--- config.mk ---
export PLATFORM = asap7
export DESIGN_NAME = four_bit_divider
export DESIGN_NICKNAME = d
export VERILOG_FILES = /design/src/rtl/divider_pkg.sv /design/src/rtl/div_trial_subtract.sv /design/src/rtl/four_bit_divider.sv
export SDC_FILE = /design/constraint.sdc
export NUM_CORES = 1
export LEC_CHECK = 0
export BUFFER_PORTS_ARGS = -buffer_cell BUFx2_ASAP7_75t_R
export CORE_UTILIZATION = 60
export CORNER = BC
export DETAILED_ROUTE_END_ITERATION = 16
export PLACE_DENSITY = 0.84
export SLEW_MARGIN = 20
export SYNTH_ARGS = -nofsm -noshare
export SYNTH_HDL_FRONTEND = slang
export SYNTH_HIERARCHICAL = 1
export SYNTH_MINIMUM_KEEP_SIZE = 0
export SYNTH_SLANG_ARGS = --single-unit
--- constraint.sdc ---
# times in ps, capacitances in fF
create_clock -name clk_in -period 350 [get_ports clk_in]
set_clock_uncertainty 20 [all_clocks]
set_input_delay 52.5 -clock clk_in [delete_from_list [all_inputs] [get_ports clk_in]]
set_output_delay 52.5 -clock clk_in [all_outputs]
set_load 2 [all_outputs]
--- src/rtl/divider_pkg.sv ---
// Shared types and sizing helpers for the sequential restoring divider.
package divider_pkg;

    localparam int unsigned DEFAULT_WIDTH = 4;

    typedef enum logic [1:0] {
        IDLE,
        RUN,
        DONE
    } state_t;

    // Iteration counter must be able to hold values up to WIDTH.
    function automatic int unsigned cnt_width(input int unsigned width);
        return $clog2(width + 1);
    endfunction

endpackage

--- src/rtl/div_trial_subtract.sv ---
// Combinational trial subtraction for the restoring divider: diff = a - b, borrow when a < b.
module div_trial_subtract #(
    parameter int unsigned W = 5
) (
    input  logic [W-1:0] a,
    input  logic [W-1:0] b,
    output logic [W-1:0] diff,
    output logic         borrow
);

    logic [W:0] sum;

    // Two's-complement subtraction; a missing carry-out means the subtraction borrowed.
    assign sum    = {1'b0, a} + {1'b0, ~b} + {{W{1'b0}}, 1'b1};
    assign diff   = sum[W-1:0];
    assign borrow = ~sum[W];

endmodule

--- src/rtl/four_bit_divider.sv ---
// Sequential unsigned restoring divider, one quotient bit per clock.
// Define FOUR_BIT_DIVIDER_DBZ_EN to short-circuit a zero divisor straight to DONE with a flag.
module four_bit_divider
    import divider_pkg::*;
#(
    parameter int unsigned WIDTH = DEFAULT_WIDTH
) (
    input  logic             clk_in,
    input  logic             reset_in,
    input  logic             start_in,
    input  logic [WIDTH-1:0] dividend_in,
    input  logic [WIDTH-1:0] divisor_in,
    output logic             busy_out,
    output logic             done_out,
    output logic [WIDTH-1:0] quotient_out,
    output logic [WIDTH-1:0] remainder_out,
    output logic             div_by_zero_out
);

    localparam int unsigned CW = cnt_width(WIDTH);

    state_t state, state_next;

    logic [WIDTH:0]   rem_r;
    logic [WIDTH-1:0] quo_r;
    logic [WIDTH-1:0] div_r;
    logic [CW-1:0]    iter_cnt;

    logic [2*WIDTH:0] shifted;
    logic [WIDTH:0]   trial;
    logic             borrow;
    logic [WIDTH:0]   rem_next;
    logic [WIDTH-1:0] quo_next;
    logic             last_iter;
    logic             accept;
    logic             zero_div;

    // The top bit of the partial remainder is always zero here, so the shift may drop it.
    assign shifted = {rem_r, quo_r} << 1;

    div_trial_subtract #(
        .W(WIDTH + 1)
    ) u_trial (
        .a      (shifted[2*WIDTH:WIDTH]),
        .b      ({1'b0, div_r}),
        .diff   (trial),
        .borrow (borrow)
    );

    assign rem_next  = borrow ? shifted[2*WIDTH:WIDTH] : trial;
    assign quo_next  = shifted[WIDTH-1:0] | {{(WIDTH-1){1'b0}}, ~borrow};
    assign last_iter = (iter_cnt == CW'(WIDTH - 1));
    assign accept    = start_in && (state != RUN);

`ifdef FOUR_BIT_DIVIDER_DBZ_EN
    assign zero_div = (divisor_in == '0);
`else
    assign zero_div = 1'b0;
`endif

    always_ff @(posedge clk_in) begin
        if (reset_in) begin
            state <= IDLE;
        end else begin
            state <= state_next;
        end
    end

    always_comb begin
        state_next = state;
        unique case (state)
            IDLE: begin
                if (start_in) begin
                    state_next = zero_div ? DONE : RUN;
                end
            end
            RUN: begin
                if (last_iter) begin
                    state_next = DONE;
                end
            end
            DONE: begin
                if (start_in) begin
                    state_next = zero_div ? DONE : RUN;
                end else begin
                    state_next = IDLE;
                end
            end
            default: state_next = IDLE;
        endcase
    end

    always_comb begin
        busy_out = (state == RUN);
        done_out = (state == DONE);
    end

    // Results are only written on DONE entry and otherwise hold across new starts.
    always_ff @(posedge clk_in) begin
        if (reset_in) begin
            rem_r         <= '0;
            quo_r         <= '0;
            div_r         <= '0;
            iter_cnt      <= '0;
            quotient_out  <= '0;
            remainder_out <= '0;
        end else if (accept) begin
            rem_r    <= '0;
            quo_r    <= dividend_in;
            div_r    <= divisor_in;
            iter_cnt <= '0;
            if (zero_div) begin
                quotient_out  <= '1;
                remainder_out <= dividend_in;
            end
        end else if (state == RUN) begin
            rem_r    <= rem_next;
            quo_r    <= quo_next;
            iter_cnt <= iter_cnt + CW'(1);
            if (last_iter) begin
                quotient_out  <= quo_next;
                remainder_out <= rem_next[WIDTH-1:0];
            end
        end
    end

`ifdef FOUR_BIT_DIVIDER_DBZ_EN
    logic dbz_r;

    always_ff @(posedge clk_in) begin
        if (reset_in) begin
            dbz_r <= 1'b0;
        end else if (accept && zero_div) begin
            dbz_r <= 1'b1;
        end else if ((state == RUN) && last_iter) begin
            dbz_r <= 1'b0;
        end
    end

    assign div_by_zero_out = dbz_r;
`else
    assign div_by_zero_out = 1'b0;
`endif

endmodule

After elaboration in Yosys (flattened, before gate mapping)

Cells that the tools add are included.

Add/subtract/negate cells: 3
Equal/unequal tests: 6
Muxes and demuxes: 13
Bitwise logic cells: 3
Reduce and logical (&&, ||, !) cells: 6

Operators with widths:

| kind                                                   | number |
|---|---|
| two-way mux 4 bit                                      | 9 |
| adder 5 x 5 -> 6 bit                                   | 1 |
| adder 6 x 1 -> 6 bit (second input constant)           | 1 |
| case mux 2 bit (3 select lines)                        | 1 |
| NOT 4 -> 5 bit                                         | 1 |
| two-way mux 2 bit                                      | 2 |
| inequality test 2 x 1 -> 1 bit (second input constant) | 2 |
| bitwise OR 4 x 1 -> 4 bit                              | 1 |
| adder 3 x 1 -> 3 bit (second input constant)           | 1 |
| == test 3 x 2 -> 1 bit (second input constant)         | 1 |
| AND reduction 3 bit                                    | 1 |
| == test 2 x 1 -> 1 bit (second input constant)         | 1 |
| == test 2 bit (second input constant)                  | 1 |
| zero test 2 bit                                        | 1 |
| inequality test 2 bit (second input constant)          | 1 |
| AND reduction 2 bit                                    | 1 |
| nonzero test 2 bit                                     | 1 |
| OR reduction 2 bit                                     | 1 |
| logical AND 1 bit                                      | 1 |
| two-way mux 1 bit                                      | 1 |
| NOT 1 bit                                              | 1 |

Flip-flop bits (word level): 25
Input port bits: 11
Output and inout bits: 11
Logic and storage cells: 38

Longest topological paths before layout

Gate-level depths: netlist (run 1).

Word-level depth: 7
Mapped depth: 9
Gate-level depth less buffers: 9

Modules after synthesis

The synthesis (run 1) kept the hierarchy.

Modules (own cells, without submodules):

| module             | instances | cells an instance | area each (um2) | sequential area each (um2) |
|---|---|---|---|---|
| four_bit_divider   | 1         | 123               | 17.088          | 7.290 |
| div_trial_subtract | 1         | 26                | 3.251           | 0.000 |

Worst setup path after synthesis (run 1)

OpenSTA, ideal clock, no wires.

Path type: reg2reg
Start point: reg rem_r[1]
End point: reg remainder_out[1]
Library setup time: 13.8 ps
Arrival: 196.4 ps
Data required time: 316.2 ps
Setup slack: 119.8 ps
Stages on the path, launching flop included: 10
Path buffers: 0
Clock period less this slack: 230.2 ps
Path through: DFFHQNx1 > INVx1 > INVx2 > AO22x1 > OA221x2 > OR2x6 > INVx1 > NAND2x1 > OA211x2 > AOI221x1

Cells in the longest elaborated chain, start to end: 6

RTL lines:

| element                  | RTL line                 | RTL |
|---|---|---|
| start: declaration       | four_bit_divider.sv:24   | `logic [WIDTH:0] rem_r;` |
| start signal: assignment | four_bit_divider.sv:117  | `rem_r <= rem_next;` |
| adder 5 x 5 -> 6 bit     | div_trial_subtract.sv:14 | `assign sum = {1'b0, a} + {1'b0, ~b} + {{W{1'b0}}, 1'b1};` |
| adder 6 x 1 -> 6 bit     | div_trial_subtract.sv:14 |  |
| two-way mux 4 bit        | four_bit_divider.sv:50   | `assign rem_next = borrow ? shifted[2*WIDTH:WIDTH] : trial;` |
| two-way mux 4 bit        | four_bit_divider.sv:120  | `if (last_iter) begin` |
| two-way mux 4 bit        | four_bit_divider.sv:116  | `end else if (state == RUN) begin` |
| two-way mux 4 bit        | four_bit_divider.sv:107  | `end else if (accept) begin` |
| end signal: assignment   | four_bit_divider.sv:114  | `remainder_out <= dividend_in;` |
| end signal: assignment   | four_bit_divider.sv:122  | `remainder_out <= rem_next[WIDTH-1:0];` |
| end: declaration         | four_bit_divider.sv:16   | `output logic [WIDTH-1:0] remainder_out,` |

Every way passes these cells. The select of a mux whose other input is x is not followed.
A chain may end at the register's enable or synchronous reset.

Worst setup path after layout (run 1)

Start point: reg state[1]
End point: out busy_out

Cells in the longest elaborated chain, start to end: 1

RTL lines:

| element                  | RTL line               | RTL |
|---|---|---|
| start: declaration       | four_bit_divider.sv:22 | `state_t state, state_next;` |
| start signal: assignment | four_bit_divider.sv:65 | `state <= state_next;` |
| == test 2 x 1 -> 1 bit   | four_bit_divider.sv:94 | `busy_out = (state == RUN);` |
| end: declaration         | four_bit_divider.sv:13 | `output logic busy_out,` |

Every way passes these cells.

==> results of run 1 <==
==> worst max-delay path, delay by kind of cell, from the launching register on <==
family                 cells  cell delay, ps
buffers and inverters      2              43
flip-flops                 1              56
AND/OR/NAND/NOR            1              30
==> layer usage <==
metal / routed length, microns / track usage
M5: 14 / 0.0236
M3: 149 / 0.136
M2: 120 / 0.147
M7: 0 / 0
M4: 21 / 0.0231
M6: 0 / 0
==> cell type report <==
cell class	instances	area [sq um]	share of cell area
multi-input combinational	81	9.84	0.451
sequential	25	7.29	0.334
timing repair buffer	20	1.46	0.0668
inverter	29	1.44	0.0661
tap	40	1.17	0.0534
clock buffer	4	0.452	0.0207
tie	4	0.175	0.00802
==> cell usage in the layout, fill, tap and decap left out <==
master and count:
XNOR2x2 4, AND2x2 4, AO22x1 1, INVx1 22
NOR2x1 4, AO21x1 3, TIELOx1 4, INVx2 2
AND4x1 1, AND3x1 2, OA211x2 18, NAND2x2 1
NAND2x1 17, OAI21x1 1, OR2x2 2, OA22x2 3
DFFHQNx1 25, AOI21x1 1, NOR2x2 1, AO221x1 1
AOI211x1 6, INVx3 5, XNOR2x1 1, BUFx12 1
BUFx2 23, OA221x2 1, OR2x6 1, FAx1 1
AOI221x1 3, XOR2x2 1, OA21x2 2, AND2x4 1
==> metrics by stage <==
stage | hold slack, ps | instance area, sq um | power [W] | utilization
3_3_place_gp | 18.9 | 21.4 | 0.000178 | 0.698
5_1_grt | 9.63 | 21.8 | 0.000246 | 0.713
3_5_place_dp | 19.4 | 21.4 | 0.000179 | 0.698
4_1_cts | 11.4 | 21.8 | 0.000240 | 0.713
2_1_floorplan | 17.8 | 19.8 | 0.000177 | -
6_report | 10.9 | 21.8 | 0.000240 | 0.713
==> state kept, by name, summed over array words and instances (netlist names) <==
name           flops
iter_cnt           3
rem_r              4
quo_r              4
div_r              4
state              2
quotient_out       4
remainder_out      4
==> power breakdown <==
part / total (W) / switching (W) / leakage (nW) / internal (W)
clock: 0.0000652 / 0.0000339 / 0.359 / 0.0000312
combinational: 0.0000566 / 0.0000280 / 8.53 / 0.0000286
sequential: 0.000118 / 0.00000465 / 4.08 / 0.000114
total: 0.000240 / 0.0000666 / 13.0 / 0.000174
==> path summary, 6_finish.rpt <==
path,endpoint,startpoint,cells past startpoint,slack (ps)
worst max register to register,remainder_out[1],rem_r[0],9,108
worst min-delay path,quo_r[2],reset_in,2,11
worst min register to register,remainder_out[1],remainder_out[1],1,21
worst max-delay path,busy_out,state[1],3,108
==> results.sh, run 1 <==
export IMPL_post_place_cells=199
export IMPL_design_core_area_sq_um=30.6
export IMPL_rows=20
export IMPL_die_x_microns=7.73
export IMPL_crit_chain="NAND2x2 -> INVx3 -> BUFx2"
export IMPL_crit_slowest_cell="DFFHQNx1"
export IMPL_root_buffer="BUFx2"
export IMPL_cts_hold_buffers=0
export IMPL_pre_cts_slack_ps=116
export IMPL_die_area_sq_um=59.7
export IMPL_via_count=1225
export IMPL_grt_total_usage=0.0676
export IMPL_grt_pass1_wl_microns=522
export IMPL_pwr_density_cell_mw_per_mm2=11000
export IMPL_status="finished, final reports clean"
export IMPL_cts_num_sinks=25
export IMPL_period_minus_slack_ps=242
export IMPL_cts_tree="built"
export IMPL_slew_viol_final=0
export IMPL_cts_resized=0
export IMPL_gr_total_overflow=0
export IMPL_hold_viol=0
export IMPL_cp_start_kind="register"
export IMPL_irDropWorstVdd_v=0.00564
export IMPL_insertion_delay_ps=37
export IMPL_relSlewSlack=0.788
export IMPL_die_h_microns=7.73
export IMPL_gp_congestion=0.470
export IMPL_cts_htree_levels=1
export IMPL_hp_class="primary input to register"
export IMPL_wirelength_microns=306
export IMPL_grt_start_max_net_pins=15
export IMPL_finalSetupViolations=0
export IMPL_crit_type="register to primary output"
export IMPL_syn_cell_area_sq_um=19.7
export IMPL_drive_gt1_frac=0.429
export IMPL_final_fill_count=154
export IMPL_clk_path_buf_depth=2
export IMPL_netlist_instances=144
export IMPL_wl_per_cell_microns=1.51
export IMPL_hpwl_microns=232
export IMPL_io_buffers=20
export IMPL_first_global_vias=1225
export IMPL_setup_slack_ps=108
export IMPL_drt_initial_drc_count=57
export IMPL_ys_warnings_count=33
export IMPL_routed_via_density=6.03
export IMPL_avgSynthCellArea_sq_um=0.137
export IMPL_clk_pin_slew_ps=32
export IMPL_stdcell_count=203
export IMPL_finalCritPeriodShare=0.693
export IMPL_cp_arrival_ps=170
export IMPL_firstDrtPassIters=2
export IMPL_p_leak_nw=13.0
export IMPL_crit_required_ps=278
export IMPL_numCtsBuffers=3
export IMPL_fmax_mhz=4130
export IMPL_syn2layout_area_growth_pct=10.8
export IMPL_drc=0
export IMPL_cp_slowest_stage_delay_ps=56
export IMPL_postCtsSetupBuffers=0
export IMPL_worst_pin_slew_ps=67.9
export IMPL_final_nets=176
export IMPL_rsz0062_at_grt="false"
export IMPL_antenna_diode_count=0
export IMPL_cap_violations=0
export IMPL_tns_ps=0
export IMPL_crit_fanout=12
export IMPL_io_pins=22
export IMPL_ant_nets=0
export IMPL_endpoint_kind="primary output"
export IMPL_start_util=0.643
Power figures use the tool's default switching activity.
==> run 2: changes to the inputs <==
--- a/config.mk
+++ b/config.mk
@@ -6,10 +6,10 @@
 export NUM_CORES = 1
 export LEC_CHECK = 0
 export BUFFER_PORTS_ARGS = -buffer_cell BUFx2_ASAP7_75t_R
-export CORE_UTILIZATION = 60
+export CORE_UTILIZATION = 57
 export CORNER = BC
 export DETAILED_ROUTE_END_ITERATION = 16
-export PLACE_DENSITY = 0.84
+export PLACE_DENSITY = 0.81
 export SLEW_MARGIN = 20
 export SYNTH_ARGS = -nofsm -noshare
 export SYNTH_HDL_FRONTEND = slang
==> constraint.sdc (replaced) <==
# times in ps, capacitances in fF
create_clock -name clk_in -period 230 [get_ports clk_in]
set_clock_uncertainty 20 [all_clocks]
set_input_delay 34.5 -clock clk_in [delete_from_list [all_inputs] [get_ports clk_in]]
set_output_delay 34.5 -clock clk_in [all_outputs]
set_load 2 [all_outputs]
==> run 2 against run 1 <==
Net effect:
- global-route usage shrank 0.10 points
- cell count grew 7.9%
- critical path depth grew 6
- sequential power grew 53%
- design area grew 5.9%
- critical path type is now register to register
- critical endpoint is now rem_r[1]
==> results.sh, run 2 (synthesis gave the netlist of run 1 again) <==
export IMPL_antenna_diode_count=0
export IMPL_setup_slack_ps=7.47
export IMPL_final_cell_mix="28 x BUFx2, 24 x DFFHQNx1, 19 x INVx1, 18 x OA211x2, 17 x NAND2x1"
export IMPL_pwr_density_cell_mw_per_mm2=16200
export IMPL_grtUsagem4=0.0222
export IMPL_finalCritPeriodShare=0.968
export IMPL_die_area_sq_um=62.1
export IMPL_status="finished, final reports clean"
export IMPL_crit_required_ps=235
export IMPL_netSwitchingFraction=0.275
export IMPL_post_route_util=0.699
export IMPL_wl_per_cell_microns=1.40
export IMPL_pre_cts_slack_ps=0.557
export IMPL_cap_violations=0
export IMPL_via_count=1267
export IMPL_ant_nets=0
export IMPL_start_util=0.596
export IMPL_tns_ps=0
export IMPL_p_int_w=0.000271
export IMPL_grtUsagem3=0.144
export IMPL_wirelength_microns=306
export IMPL_worst_pin_slew_ps=68.3
export IMPL_io_pins=22
export IMPL_final_nets=190
export IMPL_cp_start_kind="register"
export IMPL_pwr_share_comb=0.257
export IMPL_grt_pass1_wl_microns=525
export IMPL_die_x_microns=7.88
export IMPL_grt_use_m2=0.134
export IMPL_irDropWorstVdd_v=0.00949
export IMPL_endpoint_kind="register"
export IMPL_first_global_vias=1297
export IMPL_holdWs_ps=4.05
export IMPL_crit_start="rem_r[0]"
export IMPL_hold_viol=0
export IMPL_grt_total_usage=0.0666
export IMPL_gr_total_overflow=0
export IMPL_clk_pin_slew_ps=32
export IMPL_routed_via_density=5.79
export IMPL_clk_path_buf_depth=2
export IMPL_gp_congestion=0.466
export IMPL_die_h_microns=7.88
export IMPL_insertion_delay_ps=37
export IMPL_fmax_mhz=4490
export IMPL_firstDrtPassIters=2
export IMPL_cts_num_sinks=25
export IMPL_hp_class="primary input to register"
export IMPL_drive_gt1_frac=0.497
export IMPL_clkPwrFrac=0.263
export IMPL_rsz0062_at_grt="false"
export IMPL_rows=21
export IMPL_crit_fanout=7
export IMPL_relSlewSlack=0.787
export IMPL_cts_htree_levels=1
export IMPL_finalSetupViolations=0
export IMPL_final_common_cell="BUFx2"
export IMPL_design_core_area_sq_um=33.1
export IMPL_slew_viol_final=0
export IMPL_numCtsBuffers=3
export IMPL_hp_start="dividend_in[0]"
export IMPL_p_sw_w=0.000103
export IMPL_io_buffers=20
export IMPL_drt_initial_drc_count=31
export IMPL_seq_power_share=0.480
export IMPL_r2r_start="rem_r[0]"
export IMPL_p_leak_nw=14.3
export IMPL_cts_tree="built"
export IMPL_period_minus_slack_ps=223
export IMPL_drc=0
export IMPL_cp_arrival_ps=227
export IMPL_gr_max_usage_layer="M3"
export IMPL_hpwl_microns=237
export IMPL_root_buffer="BUFx2"
export IMPL_grt_start_max_net_pins=15
export IMPL_crit_type="register to register"
export IMPL_syn2layout_area_growth_pct=17.4
[run 2: cell types whose count changed in the layout (fill, tap and decap cells not counted), sizes merged]
cell / delta
BUF: +14
[run 2: power by group through the flow]
stage | clock, W | combinational [W] | sequential (W)
6_report | 0.0000984 | 0.0000960 | 0.000180
5_1_grt | 0.000103 | 0.000100 | 0.000180
4_1_cts | 0.000100 | 0.0000945 | 0.000179
3_5_place_dp | 0 | 0.0000919 | 0.000186
3_3_place_gp | 0 | 0.0000911 | 0.000186
2_1_floorplan | 0 | 0.0000834 | 0.000186
[run 2: worst paths after layout]
check,to,slack (ps),depth (start not counted)
worst max register to register,rem_r[1],7,9
worst max-delay path,rem_r[1],7,9
worst min register to register,remainder_out[1],21,1
worst min-delay path,quo_r[0],4,4
[run 2: critical path, cell delays in order (launching register included)]
cell	delay, ps
DFFHQNx1	44
INVx1	13
INVx3	6
OA211x2	23
OA221x2	24
OR2x6	21
INVx4	9
NAND2x1	6
OA211x2	29
AOI211x1	13
[run 2: area by class of cell]
cell class / instances / area [sq um]
Tap cell: 42 / 1.22
Sequential cell: 25 / 7.30
Fill cell: 184 / 9.94
Tie cell: 4 / 0.175
Timing Repair Buffer: 34 / 2.61
Multi-Input combinational cell: 81 / 9.84
Inverter: 29 / 1.52
Clock buffer: 4 / 0.452
[run 2: metrics by stage]
step                instance area, sq um  cells  total power, W
floorplan                           19.8    147        0.000269
CTS                                 23.0    218        0.000374
global placement                    22.1    209        0.000277
finish                              23.1    219        0.000374
global route                        23.1    219        0.000384
detailed placement                  22.1    209        0.000278
[run 2: layer usage]
layer | wire length (microns) | share of wire
M6 | 0 | 0
M5 | 15 | 0.049
M3 | 154 | 0.50
M2 | 115 | 0.38
M7 | 0 | 0
M4 | 20 | 0.065
[run 2: repair_timing]
action / 4_1_cts / 5_1_grt
hold buffers: 5 / 0
gates resized for setup: 1 / 5
endpoints found under the setup margin: 6 / 6
endpoints found under the hold margin: 11 / 0
pin swaps: 0 / 1
setup buffers: 0 / 1
==> run 3: changes to the inputs <==
--- a/config.mk
+++ b/config.mk
@@ -5,11 +5,12 @@
 export SDC_FILE = /design/constraint.sdc
 export NUM_CORES = 1
 export LEC_CHECK = 0
-export BUFFER_PORTS_ARGS = -buffer_cell BUFx2_ASAP7_75t_R
-export CORE_UTILIZATION = 57
+export CORE_UTILIZATION = 60
 export CORNER = BC
 export DETAILED_ROUTE_END_ITERATION = 16
-export PLACE_DENSITY = 0.81
+export DONT_BUFFER_PORTS = 1
+export MAX_ROUTING_LAYER = M5
+export PLACE_DENSITY = 0.78
 export SLEW_MARGIN = 20
 export SYNTH_ARGS = -nofsm -noshare
 export SYNTH_HDL_FRONTEND = slang
==> run 3 against run 2 <==
Net effect:
- sequential power is essentially flat
- register-to-register slack is essentially flat
- global-route usage grew 2.0 points
- design area shrank 2.5%
- wire length grew 0.33%
- combinational power grew 3.5%
- critical path depth is the same
- non-clock buffer count shrank 7
- core utilization grew 3.7 points
- die area shrank 3.7%
- cell count shrank 4.1%
- sequential cell count is the same
- highest routed layer unchanged
==> results.sh, run 3 (synthesis gave the netlist of run 1 again) <==
export IMPL_gp_congestion=0.523
export IMPL_design_core_area_sq_um=30.6
export IMPL_hpwl_microns=238
export IMPL_fmax_mhz=4470
export IMPL_io_buffers=0
export IMPL_final_nets=183
export IMPL_wl_per_cell_microns=1.46
export IMPL_hp_class="primary input to register"
export IMPL_wirelength_microns=307
export IMPL_stdcell_count=210
export IMPL_worst_pin_slew_ps=67.1
export IMPL_hold_depth=2
export IMPL_cts_htree_levels=1
export IMPL_syn2layout_area_growth_pct=14.4
export IMPL_wl_m3_microns=149
export IMPL_period_minus_slack_ps=224
export IMPL_routed_via_density=5.96
export IMPL_numCtsBuffers=3
export IMPL_cp_start_kind="register"
export IMPL_die_h_microns=7.73
export IMPL_holdWs_ps=2.36
export IMPL_crit_type="register to register"
export IMPL_via_count=1252
export IMPL_p_leak_nw=13.7
export IMPL_reg2reg_slack_ps=6
export IMPL_drive_gt1_frac=0.471
export IMPL_holdPathEnd="quo_r[3]"
export IMPL_finalCritPeriodShare=0.973
export IMPL_dr_wl_m4_microns=30
export IMPL_rsz0062_at_grt="false"
export IMPL_post_place_cells=189
export IMPL_pwr_density_cell_mw_per_mm2=16700
export IMPL_antenna_diode_count=0
export IMPL_clk_pin_slew_ps=30
export IMPL_finalSetupViolations=0
export IMPL_grt_pass1_wl_microns=508
export IMPL_rows=20
export IMPL_firstDrtPassIters=4
export IMPL_crit_required_ps=235
export IMPL_irDropWorstVdd_v=0.0108
export IMPL_io_pins=22
export IMPL_cts_num_sinks=25
export IMPL_die_x_microns=7.73
export IMPL_hold_viol=0
export IMPL_cp_arrival_ps=229
export IMPL_start_util=0.643
export IMPL_first_global_vias=1163
export IMPL_r2r_start="quo_r[3]"
export IMPL_tns_ps=0
export IMPL_grt_total_usage=0.0862
export IMPL_postCtsSetupBuffers=0
export IMPL_ant_nets=0
export IMPL_final_cell_mix="25 x DFFHQNx1, 20 x BUFx2, 19 x INVx1, 18 x OA211x2, 17 x NAND2x1"
export IMPL_drc=0
export IMPL_r2r_end="remainder_out[1]"
export IMPL_drt_initial_drc_count=23
export IMPL_status="finished, final reports clean"
export IMPL_wl_m2_microns=116
export IMPL_hp_start="start_in"
export IMPL_final_common_cell="DFFHQNx1"
export IMPL_post_route_util=0.736
export IMPL_root_buffer="BUFx2"
export IMPL_ff2ff_path_depth=9
export IMPL_die_area_sq_um=59.7
export IMPL_slew_viol_final=0
export IMPL_gr_total_overflow=0
export IMPL_endpoint_kind="register"
export IMPL_grt_start_max_net_pins=15
export IMPL_cts_tree="built"
export IMPL_relSlewSlack=0.790
export IMPL_insertion_delay_ps=36
export IMPL_crit_fanout=7
export IMPL_clk_path_buf_depth=2
export IMPL_cap_violations=0
==> run 3: changes by cell type in the layout (fill, tap and decap cells not counted) <==
cell,previous run,this run
INVx4,1,0
DFFHQNx2,1,0
BUFx2,28,20
BUFx3,9,10
DFFHQNx1,24,25
INVx3,5,6
==> run 3: worst max-delay path, cell delays in order, from the launching register on <==
cell	delay, ps
DFFHQNx1	46
INVx2	10
INVx2	5
OA211x2	27
OA221x2	24
OR2x6	21
INVx3	10
NAND2x1	7
OA211x2	30
AOI221x1	12
==> run 3: worst max-delay path by stage <==
stage / start / endpoint / slack [ps] / cells past startpoint
3_5_place_dp: quo_r[3] / remainder_out[1] / -0.3 / 9
6_report: quo_r[3] / remainder_out[1] / 6 / 9
4_1_cts: quo_r[3] / remainder_out[1] / 2 / 9
5_1_grt: quo_r[3] / remainder_out[1] / 1 / 9
2_1_floorplan: quo_r[3] / remainder_out[1] / 1 / 9
3_3_place_gp: rem_r[1] / remainder_out[1] / 4 / 9
==> run 3: timing repair <==
item / 4_1_cts / 5_1_grt
hold buffers: 16 / 1
endpoints found under the hold margin: 12 / 1
gates resized for setup: 1 / 3
setup endpoints to repair: 6 / 6
==> run 3: power breakdown <==
| group | total, W | switching [W] | internal [W] |
|---|---|---|---|
| sequential | 0.000179 | 0.00000633 | 0.000173 |
| clock | 0.0000970 | 0.0000495 | 0.0000475 |
| combinational | 0.0000994 | 0.0000459 | 0.0000535 |
| total | 0.000376 | 0.000102 | 0.000274 |
==> run 3: final cells by class <==
class | instances | area [sq um]
Clock buffer | 4 | 0.452
Sequential cell | 25 | 7.29
Tie cell | 4 | 0.175
Tap cell | 40 | 1.17
Fill cell | 155 | 8.08
Timing Repair Buffer | 27 | 2.11
Multi-Input combinational cell | 81 | 9.84
Inverter | 29 | 1.50
==> run 3: per-layer routing <==
metal / part of all wire / track usage
M7: 0 / -
M6: 0 / -
M5: 0.033 / 0.0179
M4: 0.098 / 0.0245
M3: 0.49 / 0.140
M2: 0.38 / 0.138
==> run 3: metrics by stage <==
step	worst slack [ps]	instance area [sq um]	total power (W)
6_report	6.12	22.5	0.000376
5_1_grt	1.46	22.5	0.000385
4_1_cts	2.45	22.4	0.000376
3_5_place_dp	-0.310	20.8	0.000274
3_3_place_gp	3.64	20.8	0.000272
2_1_floorplan	1.16	19.8	0.000269
